==> src/rtl/boss_hit_judge_mc_if.sv <==
// Boss hit-judge bundle: boss/bullet geometry in, hit/kill/health/state out.
interface boss_hit_judge_mc_if #(
    parameter int NB = 4,
    parameter int HW = 4
);
    logic [9:0]         boss_x;
    logic [9:0]         boss_y;
    logic [NB*10-1:0]   b_x;
    logic [NB*10-1:0]   b_y;
    logic [NB-1:0]      b_en;
    logic               boss_en;
    logic [HW-1:0]      max_health;
    logic [NB-1:0]      b_kill;
    logic               hit;
    logic [HW-1:0]      health;
    logic               boom;
    logic               revive;
    logic [2:0]         state;

    modport master (
        output boss_x, boss_y, b_x, b_y, b_en, boss_en, max_health,
        input  b_kill, hit, health, boom, revive, state
    );

    modport slave (
        input  boss_x, boss_y, b_x, b_y, b_en, boss_en, max_health,
        output b_kill, hit, health, boom, revive, state
    );
endinterface

==> src/rtl/boss_hit_judge_mc.sv <==
// Boss collision judge: per-channel bullet hitbox test, damage, and
// IDLE/ALIVE/INVULN/DEAD/REVIVE lifecycle on one shared dwell timer.
module boss_hit_judge_mc #(
    parameter int NB       = 4,
    parameter int HW       = 4,
    parameter int BOX_L    = 10,
    parameter int BOX_R    = 50,
    parameter int BOX_T    = 40,
    parameter int BOX_B    = 50,
    parameter int Y_OFS    = 480,
    parameter int DMG_MODE = 0,
    parameter int INV_CYC  = 150000,
    parameter int DEAD_CYC = 67108864,
    parameter int REV_CYC  = 375000
) (
    input  logic                 clk,
    input  logic                 rst,
    boss_hit_judge_mc_if.slave   bus
);
    localparam int MAXC = (INV_CYC > DEAD_CYC)
                        ? ((INV_CYC > REV_CYC) ? INV_CYC : REV_CYC)
                        : ((DEAD_CYC > REV_CYC) ? DEAD_CYC : REV_CYC);
    localparam int TW = $clog2(MAXC + 1);

    typedef enum logic [2:0] {
        S_IDLE   = 3'd0,
        S_ALIVE  = 3'd1,
        S_INVULN = 3'd2,
        S_DEAD   = 3'd3,
        S_REVIVE = 3'd4
    } state_e;

    state_e          state_q, state_d;
    logic [TW-1:0]   timer_q, timer_d;
    logic [HW-1:0]   health_q, health_d;
    logic [NB-1:0]   kill_q, kill_d;
    logic            hit_q, hit_d;
    logic [10:0]     ax_q, ax_d;
    logic [10:0]     ay_q, ay_d;
    logic [NB-1:0]   coll;
    logic [15:0]     dmg;
    logic [HW-1:0]   left;
    logic [HW-1:0]   eff_max;
    logic [15:0]     ax, ay, bx, by;

    assign eff_max = (bus.max_health == '0) ? HW'(1) : bus.max_health;
    assign ax_d    = {1'b0, bus.boss_x};
    assign ay_d    = 11'(bus.boss_y) + 11'(Y_OFS);
    assign ax      = 16'(ax_q);
    assign ay      = 16'(ay_q);

    // Bounds rearranged to additions so nothing can go negative; this also
    // gives the clamp-at-zero behaviour of the left edge for free.
    always_comb begin
        coll = '0;
        bx   = '0;
        by   = '0;
        for (int i = 0; i < NB; i++) begin
            bx = 16'(bus.b_x[10*i +: 10]);
            by = 16'(bus.b_y[10*i +: 10]);
            coll[i] = bus.b_en[i]
                    && (bx + 16'(BOX_L) >= ax)
                    && (bx < ax + 16'(BOX_R))
                    && (by + 16'(BOX_T) > ay)
                    && (by < ay + 16'(BOX_B));
        end
    end

    always_comb begin
        dmg = '0;
        if (DMG_MODE != 0) begin
            for (int i = 0; i < NB; i++) begin
                dmg = dmg + 16'(coll[i]);
            end
        end else begin
            dmg = 16'd1;
        end
        left = (16'(health_q) > dmg) ? HW'(16'(health_q) - dmg) : '0;
    end

    always_comb begin
        state_d  = state_q;
        timer_d  = timer_q + TW'(1);
        health_d = health_q;
        kill_d   = '0;
        hit_d    = 1'b0;
        case (state_q)
            S_IDLE: begin
                health_d = eff_max;
                timer_d  = '0;
                state_d  = S_ALIVE;
            end
            S_ALIVE: begin
                timer_d = '0;
                if (|coll) begin
                    kill_d   = coll;
                    hit_d    = 1'b1;
                    health_d = left;
                    state_d  = (left == '0) ? S_DEAD : S_INVULN;
                end
            end
            S_INVULN: begin
                if (timer_q == TW'(INV_CYC - 1)) begin
                    state_d = S_ALIVE;
                    timer_d = '0;
                end
            end
            S_DEAD: begin
                if (timer_q == TW'(DEAD_CYC - 1)) begin
                    state_d  = S_REVIVE;
                    timer_d  = '0;
                    health_d = eff_max;
                end
            end
            S_REVIVE: begin
                if (timer_q == TW'(REV_CYC - 1)) begin
                    state_d = S_ALIVE;
                    timer_d = '0;
                end
            end
            default: begin
                state_d = S_IDLE;
                timer_d = '0;
            end
        endcase
        // Despawn wins over anything else happening this cycle.
        if (!bus.boss_en) begin
            state_d  = S_IDLE;
            timer_d  = '0;
            health_d = eff_max;
            kill_d   = '0;
            hit_d    = 1'b0;
        end
    end

    always_ff @(posedge clk) begin
        if (!rst) begin
            state_q  <= S_IDLE;
            timer_q  <= '0;
            health_q <= eff_max;
            kill_q   <= '0;
            hit_q    <= 1'b0;
            ax_q     <= '0;
            ay_q     <= '0;
        end else begin
            state_q  <= state_d;
            timer_q  <= timer_d;
            health_q <= health_d;
            kill_q   <= kill_d;
            hit_q    <= hit_d;
            ax_q     <= ax_d;
            ay_q     <= ay_d;
        end
    end

    assign bus.b_kill = kill_q;
    assign bus.hit    = hit_q;
    assign bus.health = health_q;
    assign bus.boom   = (state_q == S_DEAD);
    assign bus.revive = (state_q == S_REVIVE);
    assign bus.state  = state_q;
endmodule

==> src/flat_wrapper.sv <==
// flat-port wrapper written by rule: the top's interface ports become plain ports
module boss_hit_judge_mc_flat 
#(
    parameter int NB       = 4,
    parameter int HW       = 4,
    parameter int BOX_L    = 10,
    parameter int BOX_R    = 50,
    parameter int BOX_T    = 40,
    parameter int BOX_B    = 50,
    parameter int Y_OFS    = 480,
    parameter int DMG_MODE = 0,
    parameter int INV_CYC  = 150000,
    parameter int DEAD_CYC = 67108864,
    parameter int REV_CYC  = 375000
)
  (clk, rst, bus_boss_x, bus_boss_y, bus_b_x, bus_b_y, bus_b_en, bus_boss_en, bus_max_health, bus_b_kill, bus_hit, bus_health, bus_boom, bus_revive, bus_state);
  boss_hit_judge_mc_if #(.NB(NB), .HW(HW)) bus_i ();
  input  logic clk;
  input  logic rst;
  input wire logic [$bits(bus_i.boss_x)-1:0] bus_boss_x;
  input wire logic [$bits(bus_i.boss_y)-1:0] bus_boss_y;
  input wire logic [$bits(bus_i.b_x)-1:0] bus_b_x;
  input wire logic [$bits(bus_i.b_y)-1:0] bus_b_y;
  input wire logic [$bits(bus_i.b_en)-1:0] bus_b_en;
  input wire logic [$bits(bus_i.boss_en)-1:0] bus_boss_en;
  input wire logic [$bits(bus_i.max_health)-1:0] bus_max_health;
  output wire logic [$bits(bus_i.b_kill)-1:0] bus_b_kill;
  output wire logic [$bits(bus_i.hit)-1:0] bus_hit;
  output wire logic [$bits(bus_i.health)-1:0] bus_health;
  output wire logic [$bits(bus_i.boom)-1:0] bus_boom;
  output wire logic [$bits(bus_i.revive)-1:0] bus_revive;
  output wire logic [$bits(bus_i.state)-1:0] bus_state;
  assign bus_i.boss_x = bus_boss_x;
  assign bus_i.boss_y = bus_boss_y;
  assign bus_i.b_x = bus_b_x;
  assign bus_i.b_y = bus_b_y;
  assign bus_i.b_en = bus_b_en;
  assign bus_i.boss_en = bus_boss_en;
  assign bus_i.max_health = bus_max_health;
  assign bus_b_kill = bus_i.b_kill;
  assign bus_hit = bus_i.hit;
  assign bus_health = bus_i.health;
  assign bus_boom = bus_i.boom;
  assign bus_revive = bus_i.revive;
  assign bus_state = bus_i.state;
  boss_hit_judge_mc #(.NB(NB), .HW(HW), .BOX_L(BOX_L), .BOX_R(BOX_R), .BOX_T(BOX_T), .BOX_B(BOX_B), .Y_OFS(Y_OFS), .DMG_MODE(DMG_MODE), .INV_CYC(INV_CYC), .DEAD_CYC(DEAD_CYC), .REV_CYC(REV_CYC)) u_core (.clk(clk), .rst(rst), .bus(bus_i));
endmodule
==> config.mk <==
export PLATFORM = asap7
export DESIGN_NAME = boss_hit_judge_mc_flat
export DESIGN_NICKNAME = d
export VERILOG_FILES = /design/src/rtl/boss_hit_judge_mc_if.sv /design/src/rtl/boss_hit_judge_mc.sv /design/src/flat_wrapper.sv
export SDC_FILE = /design/constraint.sdc
export NUM_CORES = 1
export LEC_CHECK = 0
export ABC_AREA = 1
export BUFFER_PORTS_ARGS = -buffer_cell BUFx2_ASAP7_75t_R
export CORE_MARGIN = 1.2
export CORE_UTILIZATION = 39
export CORNER = WC
export DETAILED_ROUTE_END_ITERATION = 8
export GPL_TIMING_DRIVEN = 0
export PLACE_DENSITY_LB_ADDON = 0.05
export SYNTH_ARGS = -nofsm -noshare
export SYNTH_HDL_FRONTEND = slang
export SYNTH_SLANG_ARGS = --single-unit
==> constraint.sdc <==
# times in ps, capacitances in fF
create_clock -name clk -period 1400 [get_ports clk]
set_input_delay 210 -clock clk [delete_from_list [all_inputs] [get_ports clk]]
set_output_delay 210 -clock clk [all_outputs]
set_load 5 [all_outputs]
======== After elaboration in Yosys (flattened, before gate mapping) ========
Index checks and enable logic that the tools add are counted.
storage, ports and cells
  bits in writable memories ............... 0
  memories kept ........................... 0
  latch bits .............................. 0
  input port bits ......................... 111
  flip-flop bits (word level) ............. 61
  ROM bits ................................ 0
cells by class
  div/mod/pow operators ................... 0
  shift operators ......................... 0
  multiply operators ...................... 0
  magnitude comparators ................... 17
  reductions and logical operators ........ 25
  equal/unequal tests ..................... 14
  bitwise logic cells ..................... 0
  add/subtract/negate cells ............... 13
  mux-type cells .......................... 18
operator list
  cell                                                    number
  less-than comparator 10 x 16 -> 1 bit                   8
  2-to-1 mux 27 bit                                       3
  one-hot mux 27 bit (3 select lines)                     1
  >= comparator 16 x 11 -> 1 bit                          4
  greater-than comparator 16 x 11 -> 1 bit                4
  adder 10 x 4 -> 11 bit (second input constant)          4
  adder 10 x 6 -> 11 bit (second input constant)          4
  adder 27 x 1 -> 27 bit (second input constant)          1
  equality test 27 x 18 -> 1 bit (second input constant)  1
  equality test 27 x 19 -> 1 bit (second input constant)  1
  equality test 27 x 26 -> 1 bit (second input constant)  1
  adder 11 x 6 -> 12 bit (second input constant)          2
  2-to-1 mux 4 bit                                        6
  logical AND 1 bit                                       16
  one-hot mux 3 bit (5 select lines)                      1
  2-to-1 mux 3 bit                                        4
  one-hot mux 4 bit (3 select lines)                      1
  adder 10 x 9 -> 11 bit (second input constant)          1
  logical NOT 4 bit                                       2
  inequality test 2 x 1 -> 1 bit (second input constant)  4
  inequality test 4 x 3 -> 1 bit (second input constant)  2
  AND reduction 4 bit                                     2
  equality test 3 x 2 -> 1 bit (second input constant)    2
  AND reduction 3 bit                                     2
  9 further kinds                                         10

======== Depth between registers and ports, before layout ========
  depth after elaboration ................. 11
  mapped depth ............................ 19
  depth with buffers taken out ............ 18

======== Worst setup path before layout ========
OpenSTA, ideal clock, no wires.
  path kind ............................... input to register
  start point ............................. in bus_b_x[32]
  end point ............................... reg u_core.health_q[0] (netlist: u_core.bus.health[0])
  required time ........................... 1370.0 ps
  buffers on the path ..................... 1
  arrival time ............................ 796.6 ps
  slack ................................... 573.4 ps
  setup time .............................. 30.0 ps
  stages on the path ...................... 19
  cell sequence ........................... BUFx2 > AOI21x1 > NOR3x1 > NAND3x1 > INVx1 > FAx1 > AOI21x1 > NAND2x1 > NOR2x1 > NAND2x1 > AOI21x1 > OAI21x1 > NOR2x2 > INVx1 > OAI21x1 > NOR2x2 > AOI21x1 > OAI21x1 > NAND2x2
on the way
  cells in the longest elaborated chain, start to end .. 9
RTL lines
  element                                              line                      text
  start, declared                                      flat_wrapper.sv:22        input wire logic [$bits(bus_i.b_x)-1:0] bus_b_x;
  adder 10 x 4 -> 11 bit                               boss_hit_judge_mc.sv:62   && (bx + 16'(BOX_L) >= ax)
  >= comparator 16 x 11 -> 1 bit                       boss_hit_judge_mc.sv:62
  logical AND 1 bit                                    boss_hit_judge_mc.sv:62
  logical AND 1 bit (*)                                boss_hit_judge_mc.sv:63   && (bx < ax + 16'(BOX_R))
  logical AND 1 bit (*)                                boss_hit_judge_mc.sv:64   && (by + 16'(BOX_T) > ay)
  logical AND 1 bit (*)                                boss_hit_judge_mc.sv:65   && (by < ay + 16'(BOX_B));
  OR reduction 4 bit (*)                               boss_hit_judge_mc.sv:95   if (|coll) begin
  inequality test 4 x 3 -> 1 bit (no source line) (*)  --
  AND reduction 3 bit (no source line) (*)             --
  end signal, assigned                                 boss_hit_judge_mc.sv:140  health_q <= eff_max;
  end signal, assigned                                 boss_hit_judge_mc.sv:148  health_q <= health_d;
  end, declared                                        boss_hit_judge_mc.sv:35   logic [HW-1:0] health_q, health_d;
Mark *: on every way between the ends. The rest lies on a longest branch, timed or not.
A chain may end at the register's enable or synchronous reset.

======== Worst setup path after layout ========
  start point ............................. in bus_b_x[32]
  end point ............................... reg u_core.health_q[1] (netlist: u_core.bus.health[1])
The elaborated chain is that of the path after synthesis.

==> summary.txt <==
Place
  • I/O Buffers: around 120
  • Area after DPL: around 130 um2
  • Post-detail-place hpwl: about 2300 um
  • GPL Wtd Cong: 0.554
  • Pre-CTS setup slack: just over 500 ps

Timing
  • TNS Setup: 0 ps
  • Minimum clock period: 794 ps
  • Final hold vios: 0
  • Final WS setup: a little over 600 ps
  • Final setup viols: 0
  • Worst-margin pin slew: between 150 and 200 ps
  • Final period util: 0.567
  • RSZ-0062 raised after global routing: false
  • Final Slew Violations: 0
  • Relative slew slack: 0.497
  • Clock skew: approximately 6.3 ps
  • Peak Freq: ~1300 MHz

Run
  • MaxCap Viol Count: 0

Final layout
  • Final Core Density: 0.448
  • Final #Nets: about 1300
  • Area occupied by registers: 17.5 um2
  • Final Cell Area: between 100 and 150 um2
  • Fillers: about 1800
  • Area Overhead vs Synth: 11.7%
  • Antenna Cells: 0
  • Area of the multi-input gates: 93.4 um2
  • Share of cells above drive strength 1: 0.341

CTS
  • CTS tree: done
  • CTS H-tree depth: 3
  • CTS hold repair buffers: 0
  • Clock Latency Late Sink: 91 ps
  • CTS Buffer Depth: 2
  • CTS buffer count: 9
  • Post-CTS sizing: 0
  • Root Driver: BUFx4
  • Post-CTS setup buffers: 0
  • Clock sink count: 60
  • CTS clk-pin slew, worst paths: roughly 30 ps

Critical path
  • WS Path Type: in -> reg
  • Worst endpoint required time: approximately 1500 ps
  • Most frequent CP cell: AOI21x1
  • Crit path cell chain: BUFx2 > AOI21x1 > NOR3x1 > NAND3x1 > INVx1 > FAx1 > AOI21x1 > NAND2x1 > NOR2x1 > NAND2x1 > AOI21x1 > OAI21x1 > NOR2x2 > INVx1 > OAI21x1 > NOR2x2 > AOI21x1 > OAI21x1 > NAND2x2
  • Setup crit end kind: register
  • CP startpoint kind: input pin
  • Crit-path max cell delay: slightly above 100 ps
  • Slowest cell on crit path: FAx1
  • Crit path DAT: between 800 and 900 ps
  • Crit path max fanout: 5

Die
  • Die Span X: roughly 20 um
  • Row cnt: 64
  • Initial core utilization: 0.401
  • Die footprint: between 400 and 500 um2
  • # IOs: between 100 and 150
  • Core ar.: around 300 um2
  • Die Span Y: 20.1 um

Drt
  • ANT nets after route: 0
  • Vias/cell: ~6.6
  • Via count: 8921
  • WL final: roughly 2600 um
  • DRC violation count after routing: 0
  • Pre-antenna DRT Iters: 3
  • Routed WL per cell: 1.90 um
  • Initial DRC Count: around 160

Min path
  • Hold crit path type: reg -> reg

Global route
  • Vias in the first global route: roughly 8700
  • GRT M3 Usage: 0.142
  • Global-route wire length before repair: about 4200 um
  • M4 Resource Use GR: 0.0204
  • GR Util M2: 0.201
  • Largest net degree at the start of global routing: 11
  • All-Layer GR Usage: 0.0792
  • Total congestion overflow: 0
  • Grt peak-use layer: M2

Run status
  • Status: complete, no violations

Synth
  • Post-synthesis sequential area ratio: 0.143
  • Main combinational cell family by area after synthesis: simple AND/OR/NAND/NOR gates
  • Asr flop ratio synth: 0
  • Yosys reg bits: 60
  • Yosys warning total: 1
  • Syn nets: 1208
  • Adder-cell share of the synthesized area: 0.0227
  • Compound-Gate Fraction of Synth Area: 0.268
  • Synth unique cells: 43
  • Netlist area before placement: 122 um2
  • Commonest register cell after synthesis: DFFHQNx1
  • Simple-Gate Fraction of Synth Area: 0.384
  • Xor and xnor area share after synthesis: 0.0907
  • Syn Area/Cell: ~0.11 um2
  • Cells after Synth: 1095

Power
  • Leakage: between 1000 and 1500 nW
  • Max rail drop VDD: between 500 and 600 uV
  • PD cells: around 1100 nW/um2
-- logic make-up (layout without fill, tap and decap cells) --
kind of cell | after synthesis | count (layout)
flops | 60 | 60
compound gates | 282 | 282
xor+xnor | 69 | 69
fa+ha+maj | 20 | 20
simple gates | 461 | 461
buf+inv | 203 | 334
-- report_power, final --
part           internal [W]  leakage [nW]  switching, W
Clock             0.0000221          39.0     0.0000149
Sequential        0.0000409           161   0.000000943
Combinational     0.0000304          1270     0.0000410
-- through the flow --
step | hold slack [ps] | total power, W | std cells
final | 106 | 0.000152 | 1354
after global placement | 105 | 0.000117 | 1338
after CTS | 105 | 0.000153 | 1354
after global routing | 109 | 0.000158 | 1354
after detailed placement | 104 | 0.000117 | 1338
after floorplan | 100 | 0.000104 | 1095
-- Yosys cell counts (18+ instances only) --
master      n  area (um2)
AND2x2     66        5.77
AND3x1     30        2.62
AO21x1     32        2.80
AOI21x1    97        11.3
AOI22x1    19        2.77
DFFHQNx1   60        17.5
INVx1     154        6.74
MAJx2      18        2.36
NAND2x1   151        13.2
NAND2x2    20        2.92
NAND3x1    37        5.93
NOR2x1     91        7.96
OA21x2     29        2.96
OAI21x1    81        9.45
XOR2x2     56        8.98
-- final cells by class --
type,instances,share of cell area
Tap cell,128,0.0274
Sequential cell,60,0.128
Multi-Input combinational cell,832,0.685
Clock buffer,15,0.0152
Buffer,33,0.0246
Inverter,170,0.0571
Clock inverter,1,0.000535
Timing Repair Buffer,115,0.0615
-- flip-flops by register name, summed over array words and instances, names as in the netlist --
name / cells
u_core.timer_q: 27
u_core.ax_q: 10
u_core.bus.health: 4
u_core.ay_q: 11
u_core.bus.b_kill: 4
u_core.bus.hit: 1
u_core.bus.state: 3
-- worst max-delay path: cells and delay by family --
family	cells	cell delay [ps]
AND/OR/NAND/NOR	8	235
AO/OA/AOI/OAI	7	225
adder cells (fa/ha/maj)	1	102
buffers and inverters	3	83
-- path summary, 6_finish.rpt --
kind	startpoint	end	slack, ps	cells after the start
setup reg to reg	u_core.ay_q[1]	u_core.bus.health[3]	712	16
hold reg to reg	u_core.timer_q[11]	u_core.timer_q[11]	106	2
setup / recovery	bus_b_x[32]	u_core.bus.health[1]	606	19
hold / removal	u_core.timer_q[11]	u_core.timer_q[11]	106	2
-- layout by cell type, fill, tap and decap left out, types with 5 or more instances in the layout --
cell	instances
XOR2x2	56
AND3x1	30
NAND2x2	20
OAI22x1	10
NOR3x1	16
AND4x1	6
INVx2	11
BUFx2	130
NAND3x1	37
OA21x2	29
OAI21x1	81
AND2x2	66
AOI21x1	97
BUFx3	11
OR2x2	15
OR3x1	9
AOI22x1	19
NOR2x2	8
AO21x1	32
NAND2x1	151
NOR2x1	91
INVx1	154
XNOR2x2	13
DFFHQNx1	60
MAJx2	18
BUFx6f	5
BUFx4	9
-- routing by layer --
layer / vias up / wire, um
M7: - / 0
M6: 0 / 0
M5: 0 / 116
M4: 84 / 147
M3: 266 / 1100
M2: 4770 / 1210
M1: 3801 / -
No activity file was read; power rests on OpenSTA's default activity.
